==> src/rtl/control_sequencer.sv <==
// Six-T-state control sequencer for a small accumulator machine.
// Fetch in T1-T3, opcode-specific execute in T4-T6, with run/freeze and halt handling.
module control_sequencer #(
  parameter logic [3:0] OP_LDA = 4'h0,
  parameter logic [3:0] OP_ADD = 4'h1,
  parameter logic [3:0] OP_SUB = 4'h2,
  parameter logic [3:0] OP_STA = 4'h4,
  parameter logic [3:0] OP_OUT = 4'hE,
  parameter logic [3:0] OP_HLT = 4'hF
) (
  input  logic       clk,
  input  logic       reset,
  input  logic       run,
  input  logic [7:0] bus_in,
  output logic       pc_out,
  output logic       pc_inc,
  output logic       mar_load,
  output logic       ram_output_enable,
  output logic       ram_write_enable,
  output logic       ir_load,
  output logic       ir_out,
  output logic       reg_a_load,
  output logic       reg_a_enable,
  output logic       reg_b_load,
  output logic       alu_enable,
  output logic       alu_subtract,
  output logic       out_load,
  output logic [3:0] ir_addr,
  output logic [3:0] opcode,
  output logic [2:0] tstate,
  output logic       halted
);

  typedef enum logic [2:0] {
    T1 = 3'd1,
    T2 = 3'd2,
    T3 = 3'd3,
    T4 = 3'd4,
    T5 = 3'd5,
    T6 = 3'd6
  } tstate_e;

  tstate_e    r_tstate;
  tstate_e    w_tstate_next;
  logic [7:0] r_ir;
  logic [7:0] w_ir_next;
  logic       r_halted;
  logic       w_halted_next;
  logic [3:0] w_op;
  logic       w_active;
  logic       w_mem_op;

  assign w_op     = r_ir[7:4];
  assign w_active = run && !r_halted && !reset;
  assign w_mem_op = (w_op == OP_LDA) || (w_op == OP_ADD) ||
                    (w_op == OP_SUB) || (w_op == OP_STA);

  assign ir_addr = r_ir[3:0];
  assign opcode  = w_op;
  assign tstate  = r_tstate;
  assign halted  = r_halted;

  always_ff @(posedge clk) begin
    if (reset) begin
      r_tstate <= T1;
      r_ir     <= 8'h00;
      r_halted <= 1'b0;
    end else begin
      r_tstate <= w_tstate_next;
      r_ir     <= w_ir_next;
      r_halted <= w_halted_next;
    end
  end

  // HLT parks the counter at T4; only reset can leave that state.
  always_comb begin
    w_tstate_next = r_tstate;
    w_ir_next     = r_ir;
    w_halted_next = r_halted;
    if (run && !r_halted) begin
      case (r_tstate)
        T1: w_tstate_next = T2;
        T2: w_tstate_next = T3;
        T3: begin
          w_tstate_next = T4;
          w_ir_next     = bus_in;
        end
        T4: begin
          if (w_op == OP_HLT) begin
            w_halted_next = 1'b1;
          end else begin
            w_tstate_next = T5;
          end
        end
        T5: w_tstate_next = T6;
        T6: w_tstate_next = T1;
        default: w_tstate_next = T1;
      endcase
    end
  end

  always_comb begin
    pc_out            = 1'b0;
    pc_inc            = 1'b0;
    mar_load          = 1'b0;
    ram_output_enable = 1'b0;
    ram_write_enable  = 1'b0;
    ir_load           = 1'b0;
    ir_out            = 1'b0;
    reg_a_load        = 1'b0;
    reg_a_enable      = 1'b0;
    reg_b_load        = 1'b0;
    alu_enable        = 1'b0;
    alu_subtract      = 1'b0;
    out_load          = 1'b0;
    if (w_active) begin
      case (r_tstate)
        T1: begin
          pc_out   = 1'b1;
          mar_load = 1'b1;
        end
        T2: pc_inc = 1'b1;
        T3: begin
          ram_output_enable = 1'b1;
          ir_load           = 1'b1;
        end
        T4: begin
          if (w_mem_op) begin
            ir_out   = 1'b1;
            mar_load = 1'b1;
          end else if (w_op == OP_OUT) begin
            reg_a_enable = 1'b1;
            out_load     = 1'b1;
          end
        end
        T5: begin
          if (w_op == OP_LDA) begin
            ram_output_enable = 1'b1;
            reg_a_load        = 1'b1;
          end else if (w_op == OP_ADD) begin
            ram_output_enable = 1'b1;
            reg_b_load        = 1'b1;
          end else if (w_op == OP_SUB) begin
            ram_output_enable = 1'b1;
            reg_b_load        = 1'b1;
            alu_subtract      = 1'b1;
          end else if (w_op == OP_STA) begin
            reg_a_enable     = 1'b1;
            ram_write_enable = 1'b1;
          end
        end
        T6: begin
          if (w_op == OP_ADD) begin
            alu_enable = 1'b1;
            reg_a_load = 1'b1;
          end else if (w_op == OP_SUB) begin
            alu_enable   = 1'b1;
            reg_a_load   = 1'b1;
            alu_subtract = 1'b1;
          end
        end
        default: ;
      endcase
    end
  end

endmodule
==> config.mk <==
export PLATFORM = asap7
export DESIGN_NAME = control_sequencer
export DESIGN_NICKNAME = d
export VERILOG_FILES = /design/src/rtl/control_sequencer.sv
export SDC_FILE = /design/constraint.sdc
export NUM_CORES = 1
export LEC_CHECK = 0
export BUFFER_PORTS_ARGS = -buffer_cell BUFx3_ASAP7_75t_R
export CORE_MARGIN = 0.5
export CORE_UTILIZATION = 50
export CORNER = TC
export CTS_BUF_LIST = BUFx8_ASAP7_75t_R
export DETAILED_ROUTE_END_ITERATION = 10
export GPL_TIMING_DRIVEN = 0
export PLACE_DENSITY = 0.89
export SYNTH_ARGS = -nofsm -noshare
export SYNTH_HDL_FRONTEND = slang
export SYNTH_SLANG_ARGS = --single-unit
==> constraint.sdc <==
# times in ps, capacitances in fF
create_clock -name clk -period 230 [get_ports clk]
set_input_delay 23 -clock clk [delete_from_list [all_inputs] [get_ports clk]]
set_output_delay 23 -clock clk [all_outputs]
set_load 10 [all_outputs]
==> impl_results.md, run 1 <==
* Status: stopped before the end
* Post-GRT worst EP: reg_a_enable
* Largest net degree at the start of global routing at 11
* Post-DP HPWL at about 180 um
* First Err: [ERROR DPL-0033] detailed placement checks failed during check placement.
* Seq/Total Area, Yosys at between 30% and 40%
* Syn Area/Cell at between 0.1 and 0.15 um^2
* Buffers on Ports at 34
* Post-synth net total at about 110
* Row count at 17
* I/O pin count at 36
* Failed at: 5_1_grt
* Synth Warn # at 1
* GPL Wtd Cong at 0.486
* CTS buffer count at 3
* CTS Sinks at 12
* Die width at around 5.8 um
* Post-Synthesis Cells at approximately 100
* Cell variety after synth at 27
* Initial Util at between 50% and 60%
* Worst endpoint type: primary output
* Die extent in y at around 5.8 um
* Synthesized area at approximately 11 um^2
* Clock Tree Root: BUFx8
* CTS max path bufs at 2
* H-tree depth at 1
* Placed instance count at ~170
* Synthesized flop and latch total at 12
* Area after DPL at 15.7 um^2
==> kinds of logic after synthesis <==
group | after synthesis | synth area share [%]
flip-flops | 12 | 30.9
XOR/XNOR | 1 | 1.42
AO/OA/AOI/OAI | 22 | 21.0
buffers and inverters | 23 | 14.2
adder cells (fa/ha/maj) | 1 | 1.16
AND/OR/NAND/NOR | 39 | 31.4
==> cell usage after synthesis, drive strengths merged <==
cell type	n	area share [%]
OA21	2	1.8
NOR2	2	1.5
OR3	3	2.3
MAJ	1	1.2
INV	16	6.8
DFFHQN	12	31
AOI21	2	2.1
AND2	7	5.4
NAND2	9	6.9
AND4	4	3.9
OR4	2	1.8
AND3	9	6.9
BUF	7	7.3
OA211	11	11
XOR2	1	1.4
AO32	1	1.0
AO21	6	4.8
AND5	1	1.0
OR2	2	1.5
==> stage by stage <==
step	utilization [%]	worst slack (ps)	TNS, ps
3_5_place_dp	72.8	-23.6	-77.9
2_1_floorplan	-	-47.7	-120
4_1_cts	93.0	-48.1	-399
3_3_place_gp	72.8	-19.3	-65.3
==> repair_timing <==
action | CTS
endpoints found under the setup margin | 13
gates resized for setup | 41
pin swaps | 20
cloned | 0
hold buffers | 1
setup buffers | 20
endpoints found under the hold margin | 2
==> run 2, diff against run 1 <==
CORE_AREA = 0.5 0.5 8.6 8.8   (was not set)
CORE_MARGIN = not set   (was 0.5)
CORE_UTILIZATION = not set   (was 50)
CTS_BUF_LIST = not set   (was BUFx8_ASAP7_75t_R)
DIE_AREA = 0 0 9.1 9.3   (was not set)
PLACE_DENSITY = not set   (was 0.89)
PLACE_DENSITY_LB_ADDON = 0.15   (was not set)
==> impl_results.md, run 2 <==
* Status: finished with violations
* Failing checks: negative setup slack
* Die ar. at 84.6 um^2
* VDD IR max at between 1.5 and 2 mV
* Main synth FF type: DFFHQNx1
* Row count at 30 (+13)
* Leakage at around 25 nW
* Die extent in y at 9.30 um (+61%)
* CTS tree: built
* Number of diodes at 0
* First-pass GRT wire length at roughly 470 um
* # fillers at between 300 and 400
* Synth Warn # at 1 (unchanged)
* Hold Slack at roughly 8.5 ps
* Skew final at roughly 2.9 ps
* Tot GR Track Use at 4.49%
* Max-slew violation count at 0
* Worst min path class: in -> reg
* First DRT Iteration DRCs at 15
* Initial Util at 17.4% (-35 points)
* Worst EP arrival at between 200 and 300 ps
* Tightest Pin Transition at roughly 64 ps
* Setup violators final at 21
* Area grow syn2layout at 74.5%
* Highest clock rate at between 3000 and 4000 MHz
* Synth area leaders: DFFHQNx1 31%, OA211x2 11%, AND3x1 6.9%
* Synthesized flop and latch total at 12 (unchanged)
* Most used cell, CP: AND4x2
* Unrepaired setup endpoints after global routing: yes
* Vias at around 1000
* I/O pin count at 36 (unchanged)
* Pwr dens at between 9000 and 10000 nW/um^2
* CTS Sinks at 12 (unchanged)
* Avg WL per Cell at about 1.4 um
* Min cycle time layout at ~280 ps
* Largest net degree at the start of global routing at 11
* Routed WL at slightly below 300 um
* Final ANT Viol Nets at 0
* CTS max path bufs at 2 (unchanged)
* Drt first pass iters at 3
* Post-route insts no fill at 214
* Cell variety after synth at 27 (unchanged)
* Largest register FFs at 8
* Final hold vios at 0
* CTS buffer count at 3 (unchanged)
* Post-synth top cells: 13 x INVx1, 12 x DFFHQNx1, 11 x OA211x2
* Slowest CP cell: DFFHQNx2
* Multi-input logic area at between 6 and 7 um^2
* Async set-reset flop share out of synthesis at 0% (unchanged)
* Top-count cell post-synth: INVx1
* MaxCap Viol Count at 0
* Fin crit share at 120%
* Share of cells above drive strength 1 at between 60% and 70%
* Area share of the largest cell type after synthesis at 30.9% (unchanged)
* Worst-Skew Late Latency at between 40 and 50 ps
* CP Capture Type: primary output
* Max-Slew Margin vs Limit at 80.1%
* Post-DP HPWL at 217 um (+22%)
* DR DRC count at 0
* Register area at 3.53 um^2
* CP max FO at 4
* Placed instance count at 192 (+16%)
* Syn Area/Cell at 0.116 um^2 (unchanged)
* CP Cell Sequence: INVx3, AND4x2, AND4x2, AO21x2, BUFx6f
* GPL Wtd Cong at 0.488 (+0.47%)
* Final #Nets at 166
* CORE AREA at ~65 um^2
* Worst endpoint required time at 207 ps
* Die width at 9.10 um (+58%)
* Vias in the first global route at 1039
* Post-synth top area cell: DFFHQNx1
* Synthesized area at 11.3 um^2 (unchanged)
* Clock slew at reported path FFs at approximately 25 ps
* CP Launch Type: register
* Fin util at a little under a third
* GR Overflow Total at 0
* Via-to-Cell Ratio at ~4.9
* CP peak stage delay at 72 ps
* Biggest register: r_ir
* Post-route setup slack at -46.9 ps
* Commonest non-fill, non-tap cells in the layout: 39 x BUFx3, 15 x BUFx6f, 12 x INVx1
* Post-synth net total at 109 (unchanged)
* Seq/Total Area, Yosys at 30.9% (unchanged)
* Post-Synthesis Cells at 98 (unchanged)
* Worst Path Class, Setup: reg -> out
* H-tree depth at 1 (unchanged)
* Most common cell after layout, fill and taps aside: BUFx3
* Buffers on Ports at 34 (unchanged)
* Clock Tree Root: BUFx2
run 2: what timing repair did:
item / in CTS / in global routing
endpoints found under the setup margin: 14 / 25
hold endpoints to repair: 2 / 0
gates resized for setup: 37 / 2
pin swaps: 11 / 11
hold buffers: 1 / 0
setup buffers: 16 / 3
run 2: cell families (layout without fill, tap and decap cells):
group / after synthesis / after routing / share of synthesized area, %
AOI/OAI and AO/OA: 22 / 22 / 21.0
xor gates and xnor gates: 1 / 1 / 1.42
adders and majority gates: 1 / 1 / 1.16
buffers and inverters: 23 / 79 / 14.2
DFF: 12 / 12 / 30.9
and+or+nand+nor: 39 / 39 / 31.4
run 2: cell type report:
class,instances,area share [%]
multi-input combinational,63,34.3
buffer,6,4.57
timing repair buffer,53,28.7
clock buffer,4,1.70
inverter,16,4.06
tap,60,8.85
sequential,12,17.8
run 2: metrics by stage:
stage	power (mW)	setup WS, ps	TNS, ps	instance area [um^2]
CTS	0.191	-49.3	-548	19.7
global route	0.195	-54.6	-597	19.8
detailed placement	0.136	-22.2	-87.5	16.5
global placement	0.136	-22.1	-88.7	16.5
finish	0.189	-46.9	-472	19.8
floorplan	0.121	-47.7	-120	11.7
run 2: path summary, 6_finish.rpt:
kind / cells after the start / start / slack (ps) / to
max reg2reg: 6 / tstate[0] / -21 / r_ir[6]
max: 5 / tstate[0] / -47 / reg_a_enable
min reg2reg: 2 / r_ir[0] / 83 / r_ir[0]
min: 2 / bus_in[0] / 9 / r_ir[0]
run 2: metal layers:
layer  track usage (%)  vias up  wire length, um
M1                   -      445                -
M2                9.63      531              124
M3                8.81       57              136
M4                2.07       12               30
M5                1.35        0                6
M6                   0        0                0
M7                   0        -                0
run 2: where the power goes:
part / switching (mW) / leakage, nW / internal, mW
clock: 0.0222 / 0.341 / 0.0213
sequential: 0.00328 / 2.76 / 0.0672
combinational: 0.0401 / 22.3 / 0.0350
total: 0.0656 / 25.4 / 0.123
run 2: worst max-delay path: cells and delay by family, from the launching register on:
| kind | cells | cell delay (ps) |
|---|---|---|
| and+or+nand+nor | 2 | 80 |
| DFF | 1 | 72 |
| buffers and inverters | 2 | 38 |
| AOI/OAI and AO/OA | 1 | 19 |
No activity file was read; power rests on OpenSTA's default activity.
==> run 3, diff against run 2 <==
PLACE_DENSITY = 0.43   (was not set)
PLACE_DENSITY_LB_ADDON = not set   (was 0.15)
REMOVE_ABC_BUFFERS = 1   (was not set)
==> impl_results.md, run 3 (synthesized netlist as in run 2, its figures left out) <==
* Final TNS setup at -441 ps (+31.7 ps)
* Biggest register: r_ir
* First DRT Iteration DRCs at 13 (-2)
* Worst-Skew Late Latency at 41 ps (about the same)
* CP max FO at 4 (unchanged)
* Post-route setup slack at -42.0 ps (+4.94 ps)
* H-tree depth at 1 (unchanged)
* Multi-input logic area at 6.60 um^2 (-2.6%)
* Skew final at 2.66 ps (-0.192 ps)
* CP Capture Type: primary output
* Clock slew at reported path FFs at 25 ps (about the same)
* GPL Wtd Cong at 0.511 (+4.7%)
* Commonest non-fill, non-tap cells in the layout: 43 x BUFx3, 13 x INVx1, 13 x BUFx6f
* Seq pwr share at 38.9% (+1.6 points)
* CTS tree: built
* Worst Hold Launch: bus_in[5]
* Die ar. at 84.6 um^2 (unchanged)
* Tightest Pin Transition at 66.6 ps (+3.11 ps)
* Reg2reg setup slack at -10 ps (+11 ps)
* CTS max path bufs at 2 (unchanged)
* Tot GR Track Use at 4.40% (-0.095 points)
* Clock Tree Root: BUFx2
* Register area at 3.59 um^2 (+1.7%)
* DR DRC count at 0 (unchanged)
* VDD IR max at 1.63 mV (-15%)
* Row count at 30 (unchanged)
* CTS Sinks at 12 (unchanged)
* Fin crit share at 118% (-2.1 points)
* Max-slew violation count at 0 (unchanged)
* Vias at 1106 (+5.8%)
* Worst Hold End: r_ir[5]
* Worst EP arrival at 249 ps (-5 ps)
* Min cycle time layout at 272 ps (-4.94 ps)
* Initial Util at 17.4% (unchanged)
* Max-Slew Margin vs Limit at 79.2% (-0.97 points)
* Worst R2R Start: tstate[2]
* Setup violators final at 22 (+4.8%)
* Status: finished with violations
* Die extent in y at 9.30 um (unchanged)
* Die width at 9.10 um (unchanged)
* Area grow syn2layout at 68.1%
* R2R depth at 6 (unchanged)
* Reg2Reg Capture Point: r_ir[3]
* Routed WL at 298 um (+0.34%)
* CORE AREA at 65.2 um^2 (unchanged)
* Worst min path class: in -> reg
* # fillers at 338 (+3.7%)
* Number of diodes at 0 (unchanged)
* GR Overflow Total at 0 (unchanged)
* CTS buffer count at 3 (unchanged)
* Buffers on Ports at 35 (+2.9%)
* Psw at 64.4 uW (-1.8%)
* Pwr dens at 9730 nW/um^2 (+1.7%)
* Unrepaired setup endpoints after global routing: yes
* Failing checks: negative setup slack
* Via-to-Cell Ratio at 5.19 (+6.3%)
* Vias in the first global route at 1088 (+4.7%)
* Clock power share at 23.2% (+0.2 points)
* Fin util at 29.2% (-1.1 points)
* MaxCap Viol Count at 0 (unchanged)
* Comb power frac at 37.9% (-1.8 points)
* Highest clock rate at 3680 MHz (+1.8%)
* First-pass GRT wire length at 467 um (-0.64%)
* Avg WL per Cell at 1.40 um (+0.81%)
* Largest register FFs at 8 (unchanged)
* I/O pin count at 36 (unchanged)
* Worst Path Class, Setup: reg -> out
* Post-DP HPWL at 211 um (-2.4%)
* CP Launch Type: register
* Sw frac at 34.8% (+0.080 points)
* Most common cell after layout, fill and taps aside: BUFx3
* Hold Slack at 6.70 ps (-1.84 ps)
* Hold path depth at 2 (unchanged)
* Final #Nets at 165 (-0.60%)
* Cell Int Power at 121 uW (-2.2%)
* Share of cells above drive strength 1 at 66.0% (-0.87 points)
* Largest net degree at the start of global routing at 18 (+7)
* Final hold vios at 0 (unchanged)
* Final ANT Viol Nets at 0 (unchanged)
* Leakage at 23.4 nW (-7.8%)
* Drt first pass iters at 2 (-1)
* Worst endpoint required time at 207 ps (about the same)
## run 3: cell count changes in the layout (fill, tap and decap cells not counted), moves of 2 or more
cell | before | now
DFFHQNx2 | 2 | 6
BUFx12f | 3 | 1
BUFx3 | 39 | 43
DFFHQNx1 | 10 | 6
BUFx6f | 15 | 13
## run 3: how the worst max path moves through the flow
stage / from / to / cells after the start
after floorplan: tstate[2] / ram_output_enable / 4
after global placement: tstate[2] / ram_output_enable / 5
after detailed placement: tstate[2] / ram_output_enable / 5
after CTS: tstate[2] / ram_output_enable / 6
after global routing: tstate[2] / ram_output_enable / 6
final: tstate[2] / ram_output_enable / 6
## run 3: metrics by stage
stage / std cells / power [mW] / setup WS, ps / instance area, um^2
final: 213 / 0.185 / -42.0 / 19.0
after detailed placement: 186 / 0.131 / -73.7 / 15.3
after floorplan: 91 / 0.115 / -132 / 10.5
after global placement: 186 / 0.130 / -71.3 / 15.3
after CTS: 211 / 0.185 / -43.2 / 18.7
after global routing: 213 / 0.191 / -50.9 / 19.0
## run 3: area by class of cell
class / instances / share of cell area (%)
flip-flops and latches: 12 / 18.8
repair buffers: 58 / 31.5
well taps: 60 / 9.19
inverters: 16 / 4.06
multi-input cells: 63 / 34.7
clock buffers: 4 / 1.76
## run 3: power groups by stage
stage          clock [mW]  sequential, mW  combinational [mW]
6_report           0.0431          0.0720              0.0702
5_1_grt            0.0464          0.0722              0.0723
4_1_cts            0.0442          0.0720              0.0687
3_5_place_dp            0          0.0764              0.0543
3_3_place_gp            0          0.0763              0.0541
2_1_floorplan           0          0.0753              0.0398
## run 3: routing by layer
layer / vias to the layer above / track usage [%] / routed length, um
M2: 585 / 9.69 / 126
M7: - / 0 / 0
M6: 0 / 0 / 0
M5: 0 / 2.00 / 14
M1: 443 / - / -
M3: 59 / 8.25 / 134
M4: 19 / 1.56 / 24
## run 3: worst max-delay path, stage by stage (launching register included)
cell and delay [ps]:
DFFHQNx2 61, BUFx3 24, INVx4 8, OR4x2 49, NOR2x1 17, AO21x1 22
BUFx6f 24
## run 3: timing repair
action | 4_1_cts | 5_1_grt
endpoints found under the hold margin | 2 | 0
pin swaps | 8 | 4
hold buffers | 1 | 0
setup endpoints to repair | 22 | 21
gates resized for setup | 38 | 3
setup buffers | 20 | 2
==> run 4, diff against run 3 <==
CTS_BUF_LIST = BUFx4_ASAP7_75t_R BUFx8_ASAP7_75t_R   (was not set)
clock period = 345 ps   (was 230 ps; I/O delays follow)
==> impl_results.md, run 4 (synthesized netlist as in run 2, its figures left out) <==
* First DRT Iteration DRCs at 21 (+8)
* CP max FO at 8 (+4)
* H-tree depth at 1 (unchanged)
* CORE AREA at 65.2 um^2 (unchanged)
* Skew final at 1.74 ps (-0.924 ps)
* WL M3 at 114 um (-15%)
* Area after DPL at 15.3 um^2 (unchanged)
* Highest clock rate at between 3000 and 4000 MHz
* CTS buffer count at 3 (unchanged)
* Leakage at 17.0 nW (-27%)
* GR Overflow Total at 0 (unchanged)
* First-pass GRT wire length at 424 um (-9.2%)
* Buffers on Ports at 35 (unchanged)
* Routed WL at 272 um (-8.7%)
* Final Cell Area at 16.3 um^2 (-14%)
* Commonest non-fill, non-tap cells in the layout: 40 x BUFx3, 13 x INVx1, 11 x OA211x2, 11 x DFFHQNx1
* Worst-Skew Late Latency at 49 ps (+7 ps)
* Die ar. at 84.6 um^2 (unchanged)
* Worst EP arrival at 286 ps (+36 ps)
* Unrepaired setup endpoints after global routing: no
* CP Capture Type: primary output
* DR WL M4 at 26 um (+8.3%)
* Largest net degree at the start of global routing at 19 (+1)
* Clock slew at reported path FFs at 18 ps (-7 ps)
* Initial Util at 17.4% (unchanged)
* Status: completed
* Wl on M2 at 119 um (-5.6%)
* GPL Wtd Cong at 0.511 (unchanged)
* Tot GR Track Use at 3.99% (-0.41 points)
* CTS Sinks at 12 (unchanged)
* MaxCap Viol Count at 0 (unchanged)
* Reg2reg setup slack at 112 ps (+122 ps)
* Biggest register: r_ir
* CTS max path bufs at 2 (unchanged)
* Reg2Reg Capture Point: r_ir[4]
* Largest register FFs at 8 (unchanged)
* Die extent in y at 9.30 um (unchanged)
* Drt first pass iters at 2 (unchanged)
* Setup violators final at 0 (-100%)
* R2R depth at 5 (-1)
* Avg WL per Cell at 1.39 um (-0.81%)
* Share of cells above drive strength 1 at 56.6% (-9.4 points)
* CP Cell Sequence: AND2x2, AND4x1, AND4x2, AO21x2, BUFx3
* Kind of cell adding the most delay to the critical path: simple AND/OR/NAND/NOR gates
* Clock Tree Root: BUFx4
* Tightest Pin Transition at 78.9 ps (+12.3 ps)
* Hold Slack at 15.2 ps (+8.52 ps)
* Worst min path class: in -> reg
* Worst Path Class, Setup: reg -> out
* Worst path depth at 5 (-1)
* Worst Hold End: r_ir[5]
* Row count at 30 (unchanged)
* Most common cell after layout, fill and taps aside: BUFx3
* Vias in the first global route at 1005 (-7.6%)
* CTS tree: built
* Slowest CP cell: DFFHQNx1
* Final #Nets at 148 (-10%)
* DR DRC count at 0 (unchanged)
* Final hold vios at 0 (unchanged)
* Hold path depth at 2 (unchanged)
* Pwr dens at 7760 nW/um^2 (-20%)
* Area grow syn2layout at 44.1%
* Max-Slew Margin vs Limit at 75.3% (-3.8 points)
* Worst endpoint required time at 311 ps (+104 ps)
* Fin crit share at 92.8%
* Worst R2R Start: tstate[2]
* Min cycle time layout at 320 ps
* Post-DP HPWL at 211 um (unchanged)
* Number of diodes at 0 (unchanged)
* VDD IR max at 1.24 mV (-24%)
* Worst Hold Launch: bus_in[5]
* Highest routed layer: M5
* # fillers at 331 (-2.1%)
* Crit path buf inv count at 1 (-2)
* CP Launch Type: register
* Max-slew violation count at 0 (unchanged)
* Vias at 1033 (-6.6%)
* Via-to-Cell Ratio at 5.27 (+1.5%)
* Die width at 9.10 um (unchanged)
* Final ANT Viol Nets at 0 (unchanged)
* CP peak stage delay at 66 ps (+5 ps)
* I/O pin count at 36 (unchanged)
## run 4: layer usage
layer	global-route usage (%)	vias to the layer above
M1	-	409
M2	9.23	539
M3	6.92	66
M4	1.56	19
M5	1.95	0
M6	0	0
M7	0	-
## run 4: metrics by stage
step | utilization (%) | setup TNS (ps) | setup WS (ps) | power, mW | cells
after CTS | 24.4 | 0 | 8.67 | 0.126 | 191
after floorplan | - | -28.6 | -28.6 | 0.0767 | 91
after detailed placement | 23.5 | 0 | 29.8 | 0.0872 | 186
final | 25.1 | 0 | 25.0 | 0.127 | 196
after global placement | 23.5 | 0 | 32.2 | 0.0869 | 186
after global routing | 25.1 | 0 | 15.7 | 0.130 | 196
## run 4: final cells by class
cell class / instances / area, um^2 / area share (%)
multi-input cells: 63 / 6.24 / 38.2
repair buffers: 41 / 3.57 / 21.9
inverters: 16 / 0.773 / 4.73
flip-flops and latches: 12 / 3.51 / 21.5
clock buffers: 4 / 0.481 / 2.95
well taps: 60 / 1.75 / 10.7
## run 4: power by group
| part | leakage, nW | internal (mW) | total, mW | switching [mW] |
|---|---|---|---|---|
| sequential | 2.71 | 0.0450 | 0.0495 | 0.00452 |
| clock | 0.597 | 0.0253 | 0.0397 | 0.0144 |
| combinational | 13.7 | 0.0155 | 0.0375 | 0.0220 |
## run 4: how the worst max path moves through the flow
stage,startpoint,endpoint,slack [ps]
detailed placement,tstate[2],ram_output_enable,30
finish,halted,reg_a_enable,25
CTS,tstate[2],ram_output_enable,9
global placement,tstate[2],ram_output_enable,32
floorplan,tstate[2],ram_output_enable,-29
global route,halted,reg_a_load,16
## run 4: what timing repair did
action / CTS / global route
gates resized for setup: 2 / 0
setup buffers: 0 / 5
pin swaps: 0 / 1
hold endpoints to repair: 1 / 0
setup endpoints to repair: 2 / 1
hold buffers: 1 / 0
